File: config.mk
export PLATFORM = asap7
export DESIGN_NAME = tomasulo_exe_mul_pipe
export DESIGN_NICKNAME = d
export VERILOG_FILES = /design/src/rtl/tomasulo_exe_mul_pipe.sv
export SDC_FILE = /design/constraint.sdc
export NUM_CORES = 1
export LEC_CHECK = 0
export ABC_AREA = 0
export BUFFER_PORTS_ARGS = -buffer_cell BUFx4_ASAP7_75t_R
export CORE_MARGIN = 1.5
export CORE_UTILIZATION = 45
export CORNER = TC
export CTS_BUF_LIST = BUFx2_ASAP7_75t_R
export CTS_CLUSTER_SIZE = 28
export DETAILED_ROUTE_END_ITERATION = 6
export GPL_ROUTABILITY_DRIVEN = 0
export PLACE_DENSITY_LB_ADDON = 0.3
export SYNTH_ARGS = -nofsm -noshare
export SYNTH_HDL_FRONTEND = slang
export SYNTH_SLANG_ARGS = --single-unit
File: constraint.sdc
# times in ps, capacitances in fF
create_clock -name clk -period 1200 [get_ports clk]
set_clock_uncertainty 20 [all_clocks]
set_input_delay 120 -clock clk [delete_from_list [all_inputs] [get_ports clk]]
set_output_delay 120 -clock clk [all_outputs]
set_load 0.5 [all_outputs]
File: src/rtl/tomasulo_exe_mul_pipe.sv
// ----------------------------------------------------------------------------
// tomasulo_exe_mul_pipe
//
// Multiply execution unit for a Tomasulo-style core. Each issue is multiplied
// and carried down a fixed-length, never-stalling pipeline of LATENCY_N-1
// register stages. The pipeline feeds an in-order result FIFO that drives the
// common data bus (CDB). Issue back-pressure uses a credit counter. The counter
// counts everything accepted but not yet popped, so the FIFO can never
// overflow, even though the pipeline itself cannot stall.
//
// Optional feature macro: TOMASULO_EXE_MUL_PIPE_HIGH_EN
//   defined   : iss_op selects MUL / MULH / MULHU / MULHSU
//   undefined : iss_op is ignored; every issue returns the low-word product
//
// Parameters
//   W         operand/result width
//   TAG_W     reservation-station tag width
//   LATENCY_N accept-to-result latency in cycles (2..8)
//   OUT_Q_N   result FIFO depth, which is also the credit limit (>=1)
//
// Ports
//   clk, rst           clock; synchronous active-high reset
//   iss_vld/iss_rdy    issue handshake; iss_tag/iss_a/iss_b/iss_op payload
//   flush              discards all in-flight and queued work
//   cdb_vld/cdb_gnt    result valid / CDB grant (pop when both are high)
//   cdb_tag/cdb_data   FIFO head; driven to zero when cdb_vld is low
// ----------------------------------------------------------------------------
module tomasulo_exe_mul_pipe #(
   parameter int W         = 32,
   parameter int TAG_W     = 4,
   parameter int LATENCY_N = 5,
   parameter int OUT_Q_N   = LATENCY_N + 1
) (
   input  logic             clk,
   input  logic             rst,
   input  logic             iss_vld,
   output logic             iss_rdy,
   input  logic [TAG_W-1:0] iss_tag,
   input  logic [W-1:0]     iss_a,
   input  logic [W-1:0]     iss_b,
   input  logic [1:0]       iss_op,
   input  logic             flush,
   output logic             cdb_vld,
   input  logic             cdb_gnt,
   output logic [TAG_W-1:0] cdb_tag,
   output logic [W-1:0]     cdb_data
);

   localparam int STG = LATENCY_N - 1;
   localparam int PW  = (OUT_Q_N > 1) ? $clog2(OUT_Q_N) : 1;
   localparam int CW  = $clog2(OUT_Q_N + 1);
   localparam logic [CW-1:0] Q_FULL = CW'(OUT_Q_N);

   logic             r_stg_vld  [STG];
   logic [TAG_W-1:0] r_stg_tag  [STG];
   logic [W-1:0]     r_stg_data [STG];

   logic [TAG_W-1:0] r_q_tag  [OUT_Q_N];
   logic [W-1:0]     r_q_data [OUT_Q_N];
   logic [PW-1:0]    r_wr_ptr;
   logic [PW-1:0]    r_rd_ptr;
   logic [CW-1:0]    r_q_cnt;
   logic [CW-1:0]    r_cnt;

   logic             w_acc;
   logic             w_pop;
   logic             w_push;
   logic [W-1:0]     w_prod;

   // ---------------------------------------------------------------- product
`ifdef TOMASULO_EXE_MUL_PIPE_HIGH_EN
   logic                  w_a_sgn;
   logic                  w_b_sgn;
   logic signed [W:0]     w_a_ext;
   logic signed [W:0]     w_b_ext;
   logic signed [2*W+1:0] w_full;
   logic [1:0]            w_unused_ext;

   // One extra bit on each operand lets a single signed multiplier cover
   // all three signedness combinations.
   assign w_a_sgn      = (iss_op == 2'd1) || (iss_op == 2'd3);
   assign w_b_sgn      = (iss_op == 2'd1);
   assign w_a_ext      = {w_a_sgn & iss_a[W-1], iss_a};
   assign w_b_ext      = {w_b_sgn & iss_b[W-1], iss_b};
   assign w_full       = w_a_ext * w_b_ext;
   assign w_unused_ext = w_full[2*W+1:2*W];
   assign w_prod       = (iss_op == 2'd0) ? w_full[W-1:0] : w_full[2*W-1:W];
`else
   logic w_unused_op;

   assign w_unused_op = ^iss_op;
   assign w_prod      = iss_a * iss_b;
`endif

   // -------------------------------------------------------------- handshake
   assign iss_rdy  = (r_cnt < Q_FULL) && !rst;
   assign w_acc    = iss_vld && iss_rdy && !flush;
   assign cdb_vld  = (r_q_cnt != '0) && !rst;
   assign w_pop    = cdb_vld && cdb_gnt && !flush;
   assign w_push   = r_stg_vld[STG-1];
   assign cdb_tag  = cdb_vld ? r_q_tag[r_rd_ptr]  : '0;
   assign cdb_data = cdb_vld ? r_q_data[r_rd_ptr] : '0;

   function automatic logic [PW-1:0] f_inc(input logic [PW-1:0] p);
      return (p == PW'(OUT_Q_N - 1)) ? '0 : p + 1'b1;
   endfunction

   // --------------------------------------------------------------- pipeline
   // Payload registers shift every cycle. Only the valid bits carry meaning,
   // so only the valid bits are reset.
   always_ff @(posedge clk) begin
      r_stg_tag[0]  <= iss_tag;
      r_stg_data[0] <= w_prod;
      for (int i = 1; i < STG; i++) begin
         r_stg_tag[i]  <= r_stg_tag[i-1];
         r_stg_data[i] <= r_stg_data[i-1];
      end
      if (rst || flush) begin
         for (int i = 0; i < STG; i++) r_stg_vld[i] <= 1'b0;
      end else begin
         r_stg_vld[0] <= w_acc;
         for (int i = 1; i < STG; i++) r_stg_vld[i] <= r_stg_vld[i-1];
      end
   end

   // ------------------------------------------------------ result FIFO/credit
   always_ff @(posedge clk) begin
      if (w_push) begin
         r_q_tag[r_wr_ptr]  <= r_stg_tag[STG-1];
         r_q_data[r_wr_ptr] <= r_stg_data[STG-1];
      end
      if (rst || flush) begin
         r_wr_ptr <= '0;
         r_rd_ptr <= '0;
         r_q_cnt  <= '0;
         r_cnt    <= '0;
      end else begin
         if (w_push) r_wr_ptr <= f_inc(r_wr_ptr);
         if (w_pop)  r_rd_ptr <= f_inc(r_rd_ptr);
         case ({w_push, w_pop})
            2'b10:   r_q_cnt <= r_q_cnt + 1'b1;
            2'b01:   r_q_cnt <= r_q_cnt - 1'b1;
            default: r_q_cnt <= r_q_cnt;
         endcase
         case ({w_acc, w_pop})
            2'b10:   r_cnt <= r_cnt + 1'b1;
            2'b01:   r_cnt <= r_cnt - 1'b1;
            default: r_cnt <= r_cnt;
         endcase
      end
   end

endmodule
==> results of run 1 <==
-- stage by stage --
stage	instance area, um2	worst slack [ps]
2_1_floorplan	434.4	70.59
3_3_place_gp	439.9	50.19
4_1_cts	447.9	164.6
6_report	448.2	154.8
5_1_grt	448.2	128.9
3_5_place_dp	439.9	50.60
-- what timing repair did --
item | 4_1_cts | 5_1_grt
resized for setup | 0 | 0
hold buffers | 4 | 4
endpoints found under the hold margin | 4 | 4
setup endpoints to repair | 0 | 0
-- flip-flops by register name (all words and copies together) (netlist names), named ones only --
signal,cells
r_q_data,192
r_wr_ptr,3
r_rd_ptr,3
r_q_cnt,3
r_stg_data,128
r_stg_tag,16
r_cnt,3
r_q_tag,24
r_stg_vld,4
-- worst max-delay path, cell delays in order --
cell and delay [ps]:
BUFx4 34, AND2x2 40, FAx1 42, INVx1 22
FAx1 44, INVx1 20, FAx1 52, INVx1 23
FAx1 69, XOR2x2 49, XOR2x2 30, FAx1 40
INVx1 19, FAx1 164, OAI22x1 57, AOI21x1 16
OA21x2 24, OAI21x1 20, AO31x2 28, NAND3x1 17
AO221x1 33, OA211x2 39, MAJx2 30, MAJx2 29
XNOR2x2 29
-- final cells by class --
class | instances | area [um2]
inverter | 850 | 37.19
multi-input combinational | 2210 | 270.0
fill | 5141 | 507.5
sequential | 379 | 110.6
tap | 286 | 8.340
clock inverter | 19 | 1.137
clock buffer | 90 | 6.561
timing repair buffer | 147 | 14.41
-- worst max-delay path by stage --
stage,from,to,slack (ps),cells after the start
CTS,iss_b[2],r_stg_data[0][31],165,27
finish,iss_b[3],r_stg_data[0][31],155,25
detailed placement,iss_b[2],r_stg_data[0][31],51,27
global placement,iss_b[2],r_stg_data[0][31],50,27
global route,iss_b[2],r_stg_data[0][31],129,27
floorplan,iss_a[2],r_stg_data[0][31],71,31
-- per-layer routing --
metal  up-vias  part of all wire (%)  routed length, um  track usage [%]
M5           3                   2.3                190            1.398
M4         163                   8.8                737            1.525
M6           0                 0.012                  1                0
M7           -                     0                  0                0
M2       15330                    37               3094            20.44
M3        1281                    52               4371            19.36
M1        9891                     -                  -                -
-- logic make-up after synthesis --
family | after synthesis
simple gates | 1097
flops | 379
buf+inv | 1079
xor+xnor | 227
fa+ha+maj | 423
compound gates | 463
-- layout by cell type, fill, tap and decap left out, types with 6 or more instances in the layout --
master | synthesis | layout
AO22x1 | 6 | 6
AND2x2 | 670 | 670
OR3x1 | 56 | 56
INVx2 | 0 | 19
AND3x1 | 33 | 33
MAJx2 | 25 | 25
XOR2x2 | 77 | 77
BUFx4 | 0 | 110
DFFHQNx1 | 379 | 377
OR2x2 | 56 | 56
OAI21x1 | 50 | 50
OA21x2 | 94 | 94
AO21x1 | 21 | 21
AOI21x1 | 156 | 156
FAx1 | 398 | 398
AND4x1 | 6 | 6
BUFx2 | 228 | 98
NAND2x1 | 209 | 209
XNOR2x2 | 147 | 147
INVx1 | 850 | 849
OR4x1 | 6 | 6
OA211x2 | 123 | 123
BUFx3 | 0 | 28
NOR2x1 | 57 | 57
==> summary.txt, run 1 <==
Floorplan
  • Top-Level Pins: 113
  • Core ar.: 955.7 um2
  • Starting density of the core: 45.46%
  • DIE WIDTH: 34.07 um
  • Cell Rows: 114
  • Die Y: 34.07 um
  • Die area: 0.001161 mm2

Synth
  • Synth area leaders: DFFHQNx1 25%, FAx1 19%, AND2x2 13%, INVx1 8.6%, XNOR2x2 5.4%
  • Syn Inst Count: 3668
  • Synth top cells by count: 850 x INVx1, 670 x AND2x2, 398 x FAx1, 379 x DFFHQNx1, 228 x BUFx2
  • Main combinational cell family by area after synthesis: simple AND/OR/NAND/NOR gates
  • Yosys warns: 1
  • Syn nets: 4141
  • Post-synthesis simple-gate area fraction: 22.18%
  • Compound-gate portion of the synthesized area: 12.12%
  • Xor and xnor area share after synthesis: 8.390%
  • Async set-reset flop share out of synthesis: 0%
  • Synthesized cell area: 434.4 um2
  • Post-synth cell types: 33
  • FF+latch count, synth: 379
  • Dominant cell type by area after synthesis: DFFHQNx1
  • Most common cell in the netlist: INVx1
  • Adder-Cell Fraction of Synth Area: 19.45%
  • Mapped Avg Cell Area: 0.1184 um2
  • Synth top area share: 25.44%
  • Register area share after synthesis: 25.44%
  • Top FF cell, synth: DFFHQNx1

STA
  • Min cycle time layout: 1045 ps
  • Hold Fails Final Rpt: 0
  • Least-Margin Pin Slew: 246.3 ps
  • Final period utilization: 87.10%
  • Setup violators final: 0
  • RSZ-0062 raised after global routing: false
  • Fmax: 956.7 MHz
  • Final Slew Violations: 0
  • Min Hold Slack: 11.22 ps
  • Max-Slew Margin vs Limit: 23.03%
  • Setup Total Neg Slack: 0 ps

Final layout
  • Post-Layout Cell Count: 3981
  • Diodes inserted: 0
  • Share of layout cells above drive strength 1: 39.38%
  • Synthesis-to-finish area growth: 3.162%
  • Final nets: 4120
  • Final design utilization: 46.89%

Place
  • Placed wire-length estimate: 5.987 mm
  • Placed Cells: 3864
  • PortBufs: 110

Clock tree
  • Root Buffer: BUFx2
  • TritonCTS clock tree: done
  • Reg clk slew, reported paths: 29 ps
  • Inserted Clock Buffers: 59
  • Worst skew pair latency: 109 ps
  • Setup bufs post-CTS: 0
  • H-tree levels: 2
  • CTS Buffer Depth: 3
  • Sinks on the clock net: 379

Critical path
  • WS Path Type: in2reg
  • Worst setup SP type: input pin
  • RR Endpoint: r_q_data[3][24]
  • Critical path endpoint category: flip-flop
  • FF-to-FF setup slack: 731 ps
  • R2r worst-path depth: 4
  • Worst EP required: 1269 ps
  • Worst r2r src: r_stg_vld[0][3]
  • CP max FO: 24
  • WP data arrival: 1115 ps

Routing
  • Drt total wl: 8.394 mm
  • First-pass DRT Iterations: 4
  • WL/cell: 2.109 um
  • Initial drt markers: 431
  • Residual DRC: 0
  • Post-detailed-route count of antenna-violating nets: 0
  • Vias per cell: 6.698
  • Total number of vias: 26660

GRT
  • Largest net degree at the start of global routing: 105
  • Vias in the first global route: 25480
  • GR Util All Layers: 8.855%
  • First-pass GRT wire length: 13.29 mm
  • GRT overflow: 0

Worst hold path
  • Hold depth: 1
  • Hold Path End: r_stg_data[1][28]
  • Hold Crit Start: r_stg_data[0][28]
  • HP Class: reg2reg

Job
  • Max-Cap Viols: 0

Status
  • Status: completed
Power of run 1 is not shown: default switching activity piles up to over one toggle a cycle in this logic, so the estimate is an artifact.
==> run 2, diff against run 1 <==
--- a/config.mk
+++ b/config.mk
@@ -6,13 +6,14 @@
 export NUM_CORES = 1
 export LEC_CHECK = 0
 export ABC_AREA = 0
-export BUFFER_PORTS_ARGS = -buffer_cell BUFx4_ASAP7_75t_R
+export CAP_MARGIN = 0
 export CORE_MARGIN = 1.5
 export CORE_UTILIZATION = 45
 export CORNER = TC
 export CTS_BUF_LIST = BUFx2_ASAP7_75t_R
 export CTS_CLUSTER_SIZE = 28
 export DETAILED_ROUTE_END_ITERATION = 6
+export DONT_BUFFER_PORTS = 1
 export GPL_ROUTABILITY_DRIVEN = 0
 export PLACE_DENSITY_LB_ADDON = 0.3
 export SYNTH_ARGS = -nofsm -noshare
==> constraint.sdc (replaced) <==
# times in ps, capacitances in fF
create_clock -name clk -period 1200 [get_ports clk]
set_clock_uncertainty 20 [all_clocks]
set_input_delay 240 -clock clk [delete_from_list [all_inputs] [get_ports clk]]
set_output_delay 240 -clock clk [all_outputs]
set_load 0.5 [all_outputs]
==> summary.txt, run 2 (synthesis results as in run 1) <==
STA
  • Fmax: 898.2 MHz (was 956.7 MHz)
  • Min cycle time layout: 1113 ps (was 1045 ps)
  • Final period utilization: 92.78% (was 87.10%)
  • Final Slew Violations: 0 (unchanged)
  • Setup violators final: 0 (unchanged)
  • Max-Slew Margin vs Limit: 27.24% (was 23.03%)
  • Setup Total Neg Slack: 0 ps (unchanged)
  • Min Hold Slack: 12.54 ps (was 11.22 ps)
  • Least-Margin Pin Slew: 232.8 ps (was 246.3 ps)
  • Hold Fails Final Rpt: 0 (unchanged)
  • RSZ-0062 raised after global routing: false (unchanged)

Critical path
  • RR Endpoint: r_q_data[2][23] (was r_q_data[3][24])
  • Worst EP required: 1273 ps (was 1269 ps)
  • WS Path Type: in2reg (unchanged)
  • WP data arrival: 1186 ps (was 1115 ps)
  • Critical path endpoint category: flip-flop (unchanged)
  • Crit path from: iss_b[3] (unchanged)
  • CP max FO: 30 (was 24)
  • Worst setup SP type: input pin (unchanged)
  • R2r worst-path depth: 4 (unchanged)
  • Worst r2r src: r_stg_vld[0][3] (unchanged)
  • Worst setup path end: r_stg_data[0][31] (unchanged)
  • FF-to-FF setup slack: 722 ps (was 731 ps)

GRT
  • Largest net degree at the start of global routing: 109 (was 105)
  • GR Util All Layers: 8.883% (was 8.855%)
  • First-pass GRT wire length: 13.26 mm (was 13.29 mm)
  • Vias in the first global route: 25000 (was 25480)
  • GRT overflow: 0 (unchanged)

Routing
  • Post-detailed-route count of antenna-violating nets: 0 (unchanged)
  • Vias per cell: 6.722 (was 6.698)
  • Drt total wl: 8.402 mm (was 8.394 mm)
  • Residual DRC: 0 (unchanged)
  • First-pass DRT Iterations: 4 (unchanged)
  • Total number of vias: 25930 (was 26660)
  • WL/cell: 2.178 um (was 2.109 um)
  • Initial drt markers: 622 (was 431)

Clock tree
  • Sinks on the clock net: 379 (unchanged)
  • H-tree levels: 2 (unchanged)
  • TritonCTS clock tree: done (unchanged)
  • Reg clk slew, reported paths: 27 ps (was 29 ps)
  • Inserted Clock Buffers: 59 (unchanged)
  • Root Buffer: BUFx2 (unchanged)
  • Post-CTS sizing: 0 (unchanged)
  • Setup bufs post-CTS: 0 (unchanged)
  • Hold buffer count at cts: 0 (was 4)
  • CTS Buffer Depth: 3 (unchanged)
  • Worst skew pair latency: 113 ps (was 109 ps)

Place
  • Placement-stage cell area: 428.6 um2 (was 439.9 um2)
  • Placed Cells: 3753 (was 3864)
  • Placed wire-length estimate: 5.920 mm (was 5.987 mm)
  • PortBufs: 0 (was 110)

Final layout
  • Commonest cells after routing, fill and taps aside: 847 x INVx1, 670 x AND2x2, 398 x FAx1 (was 849 x INVx1, 670 x AND2x2, 398 x FAx1)
  • Most common cell after layout, fill and taps aside: INVx1 (unchanged)
  • Diodes inserted: 0 (unchanged)
  • FILL cells: 4998 (was 5141)
  • Top reg by flops: r_q_data (unchanged)
  • Max FFs per register: 192 (unchanged)
  • Post-Layout Cell Count: 3858 (was 3981)
  • Share of layout cells above drive strength 1: 37.35% (was 39.38%)
  • Final Instance Area: 436.1 um2 (was 448.2 um2)
  • Synthesis-to-finish area growth: 0.3727% (was 3.162%)
  • Final nets: 4001 (was 4120)
  • Biggest regs: r_q_data (192), r_stg_data (128), r_q_tag (24) (unchanged)

Worst hold path
  • HP Class: reg2reg (unchanged)

Floorplan
  • DIE WIDTH: 34.07 um (unchanged)
  • Top-Level Pins: 113 (unchanged)
  • Cell Rows: 114 (unchanged)
  • Die area: 0.001161 mm2 (unchanged)
  • Die Y: 34.07 um (unchanged)
  • Starting density of the core: 45.46% (unchanged)
  • Core ar.: 955.7 um2 (unchanged)

Job
  • Max-Cap Viols: 0 (unchanged)

Status
  • Status: completed (unchanged)
run 2: area by class of cell:
type                    count  area [um2]  area share [%]
multi-input cells        2210       270.0           61.91
flip-flops and latches    379       110.6           25.35
inverters                 850       37.22           8.536
well taps                 286       8.340           1.913
clock buffers              84       6.124           1.404
repair buffers             28       2.508          0.5751
clock inverters            21       1.327          0.3043
run 2: worst min-delay path by stage:
stage	startpoint	end	slack [ps]	cells past startpoint
after floorplan	r_stg_data[0][0]	r_stg_data[1][0]	22	1
after global placement	r_stg_data[0][31]	r_stg_data[1][31]	22	1
after detailed placement	r_stg_data[0][12]	r_stg_data[1][12]	23	1
after CTS	r_stg_data[0][5]	r_stg_data[1][5]	14	1
after global routing	r_stg_data[2][11]	r_stg_data[3][11]	17	1
final	r_stg_data[2][19]	r_stg_data[3][19]	13	1
run 2: through the flow:
step	worst slack, ps	util [%]
floorplan	0.9294	-
global placement	1.184	44.85
detailed placement	-12.57	44.85
CTS	106.3	45.63
global route	67.15	45.63
finish	86.62	45.63
run 2: worst max-delay path, cell delays in order:
cell and delay (ps):
AND2x2 36, FAx1 40, INVx1 20, FAx1 42
INVx1 19, FAx1 46, INVx1 22, FAx1 43
INVx1 20, FAx1 70, XOR2x2 49, FAx1 41
INVx1 20, FAx1 125, XOR2x2 66, INVx1 11
OR3x1 29, OAI21x1 20, AO31x2 29, NAND3x1 17
AO221x1 33, OA211x2 39, MAJx2 31, MAJx2 29
XNOR2x2 29
run 2: layer usage:
layer | up-vias | wire length [um] | share of wire (%) | GRT usage [%]
M7 | - | 0 | 0 | 0
M6 | 0 | 1 | 0.012 | 0
M5 | 4 | 225 | 2.7 | 1.698
M4 | 157 | 887 | 11 | 2.512
M3 | 1283 | 4254 | 51 | 18.80
M2 | 14840 | 3032 | 36 | 20.07
M1 | 9649 | - | - | -
Power of run 2 is left out for the same reason.
==> run 3, diff against run 2 <==
--- a/config.mk
+++ b/config.mk
@@ -5,7 +5,7 @@
 export SDC_FILE = /design/constraint.sdc
 export NUM_CORES = 1
 export LEC_CHECK = 0
-export ABC_AREA = 0
+export ABC_AREA = 1
 export CAP_MARGIN = 0
 export CORE_MARGIN = 1.5
 export CORE_UTILIZATION = 45
==> summary.txt, run 3 <==
Final layout
  • Final nets: 3959 (was 4001)
  • FILL cells: 4880 (was 4998)
  • Max FFs per register: 192 (unchanged)
  • Multi-input gate area: 260.6 um2 (was 270.0 um2)
  • Biggest regs: r_q_data (192), r_stg_data (128), r_q_tag (24) (unchanged)
  • Share of layout cells above drive strength 1: 26.18% (was 37.35%)
  • Synthesis-to-finish area growth: 0.8888% (was 0.3727%)
  • Most common cell after layout, fill and taps aside: INVx1 (unchanged)
  • Top reg by flops: r_q_data (unchanged)
  • Diodes inserted: 0 (unchanged)
  • Final Instance Area: 425.3 um2 (was 436.1 um2)
  • Commonest cells after routing, fill and taps aside: 830 x INVx1, 564 x AND2x2, 440 x AO21x1 (was 847 x INVx1, 670 x AND2x2, 398 x FAx1)
  • Storage cell area: 110.5 um2 (was 110.6 um2)

Critical path
  • Worst setup SP type: input pin (unchanged)
  • CP max FO: 29 (was 30)
  • WP data arrival: 1092 ps (was 1186 ps)
  • Critical path endpoint category: flip-flop (unchanged)
  • Worst EP required: 1266 ps (was 1273 ps)
  • WS Path Type: in2reg (unchanged)

Routing
  • Initial drt markers: 671 (was 622)
  • WL/cell: 1.952 um (was 2.178 um)
  • First-pass DRT Iterations: 4 (unchanged)
  • Post-detailed-route count of antenna-violating nets: 0 (unchanged)
  • Drt total wl: 7.445 mm (was 8.402 mm)
  • Residual DRC: 0 (unchanged)
  • Vias per cell: 6.497 (was 6.722)
  • Total number of vias: 24780 (was 25930)

GRT
  • GRT overflow: 0 (unchanged)
  • GR Util All Layers: 8.180% (was 8.883%)
  • First-pass GRT wire length: 12.17 mm (was 13.26 mm)
  • Largest net degree at the start of global routing: 74 (was 109)
  • Vias in the first global route: 24310 (was 25000)

Floorplan
  • Die area: 0.001129 mm2 (was 0.001161 mm2)
  • Core ar.: 924.3 um2 (was 955.7 um2)
  • Cell Rows: 112 (was 114)
  • DIE WIDTH: 33.61 um (was 34.07 um)
  • Starting density of the core: 45.61% (was 45.46%)
  • Die Y: 33.61 um (was 34.07 um)
  • Top-Level Pins: 113 (unchanged)

Synth
  • Top FF cell, synth: DFFHQNx1 (unchanged)
  • Register area share after synthesis: 26.22% (was 25.44%)
  • Syn nets: 4071 (was 4141)
  • Async set-reset flop share out of synthesis: 0% (unchanged)
  • Synthesized cell area: 421.6 um2 (was 434.4 um2)
  • Syn Inst Count: 3598 (was 3668)
  • FF+latch count, synth: 379 (unchanged)
  • Main combinational cell family by area after synthesis: simple AND/OR/NAND/NOR gates (unchanged)
  • Yosys warns: 1 (unchanged)
  • Adder-Cell Fraction of Synth Area: 19.30% (was 19.45%)
  • Synth top area share: 26.22% (was 25.44%)
  • Post-synth cell types: 33 (unchanged)
  • Synth area leaders: DFFHQNx1 26%, FAx1 19%, AND2x2 12%, AO21x1 9.2%, INVx1 8.6% (was DFFHQNx1 25%, FAx1 19%, AND2x2 13%, INVx1 8.6%, XNOR2x2 5.4%)
  • Post-synthesis simple-gate area fraction: 21.39% (was 22.18%)
  • Xor and xnor area share after synthesis: 7.968% (was 8.390%)
  • Mapped Avg Cell Area: 0.1172 um2 (was 0.1184 um2)
  • Most common cell in the netlist: INVx1 (unchanged)
  • Dominant cell type by area after synthesis: DFFHQNx1 (unchanged)
  • Compound-gate portion of the synthesized area: 13.16% (was 12.12%)
  • Synth top cells by count: 833 x INVx1, 564 x AND2x2, 441 x AO21x1, 398 x FAx1, 379 x DFFHQNx1 (was 850 x INVx1, 670 x AND2x2, 398 x FAx1, 379 x DFFHQNx1, 228 x BUFx2)

Place
  • PortBufs: 0 (unchanged)
  • Placed wire-length estimate: 5.409 mm (was 5.920 mm)
  • Placement-stage cell area: 417.5 um2 (was 428.6 um2)

Clock tree
  • Post-CTS sizing: 0 (unchanged)
  • Hold buffer count at cts: 0 (unchanged)
  • Inserted Clock Buffers: 59 (unchanged)
  • TritonCTS clock tree: done (unchanged)
  • CTS Buffer Depth: 3 (unchanged)
  • Worst skew pair latency: 104 ps (was 113 ps)
  • Setup bufs post-CTS: 0 (unchanged)
  • Sinks on the clock net: 379 (unchanged)
  • Root Buffer: BUFx2 (unchanged)
  • H-tree levels: 2 (unchanged)
  • Reg clk slew, reported paths: 27 ps (about the same)

STA
  • Final period utilization: 85.51% (was 92.78%)
  • Fmax: 974.5 MHz (was 898.2 MHz)
  • Least-Margin Pin Slew: 235.0 ps (was 232.8 ps)
  • Hold Fails Final Rpt: 0 (unchanged)
  • Setup Total Neg Slack: 0 ps (unchanged)
  • RSZ-0062 raised after global routing: false (unchanged)
  • Min cycle time layout: 1026 ps (was 1113 ps)
  • Final Slew Violations: 0 (unchanged)
  • Max-Slew Margin vs Limit: 26.57% (was 27.24%)
  • Setup violators final: 0 (unchanged)

Worst hold path
  • HP Class: reg2reg (unchanged)

Status
  • Status: completed (unchanged)

Job
  • Max-Cap Viols: 0 (unchanged)
[run 3: area by class of cell]
class / instances / share of cell area, %
multi-input combinational: 2197 / 61.28
inverter: 834 / 8.598
timing repair buffer: 15 / 0.3771
sequential: 379 / 25.99
clock inverter: 6 / 0.08227
tap: 281 / 1.927
clock buffer: 102 / 1.748
[run 3: routing by layer]
layer / GRT usage (%) / wire [um]
M2: 19.20 / 2834
M3: 17.08 / 3717
M4: 1.808 / 680
M5: 1.601 / 212
M6: 0 / 0
M7: 0 / 0
[run 3: kinds of logic (layout without fill, tap and decap cells)]
kind of cell    Yosys count  after routing
compound gates          564            564
xor+xnor                209            209
fa+ha+maj               399            399
buf+inv                1022            957
flops                   379            379
simple gates           1025           1025
[run 3: path summary, 6_finish.rpt]
check | from | to | slack (ps) | cells past startpoint
max reg2reg | r_q_cnt[0] | r_cnt[2] | 765 | 11
min reg2reg | r_stg_tag[1][0] | r_stg_tag[2][0] | 12 | 1
max | iss_b[3] | r_stg_data[0][27] | 174 | 25
min | r_stg_tag[1][0] | r_stg_tag[2][0] | 12 | 1
[run 3: through the flow]
step / cells / hold WS, ps / worst slack, ps / utilization, %
2_1_floorplan: 3598 / 22.40 / 51.22 / -
3_3_place_gp: 3706 / 22.44 / 78.83 / 45.17
3_5_place_dp: 3706 / 22.67 / 75.77 / 45.17
4_1_cts: 3814 / 11.65 / 189.0 / 46.02
5_1_grt: 3814 / 13.29 / 153.0 / 46.02
6_report: 3814 / 12.50 / 173.9 / 46.02
[run 3: worst max-delay path, cell delays in order]
cell and delay, ps:
AND2x2 36, FAx1 41, INVx1 20, FAx1 42, INVx1 19, FAx1 42
INVx1 21, FAx1 64, XNOR2x2 50, XOR2x2 37, FAx1 41, INVx1 20
FAx1 60, NOR2x1 28, OR2x2 30, NOR2x1 10, AO21x1 28, AO221x1 35
AO21x1 28, AO21x1 28, AO21x1 29, AO21x1 34, AO21x1 33, AO21x1 27
XOR2x2 33
Power of run 3 is left out for the same reason.
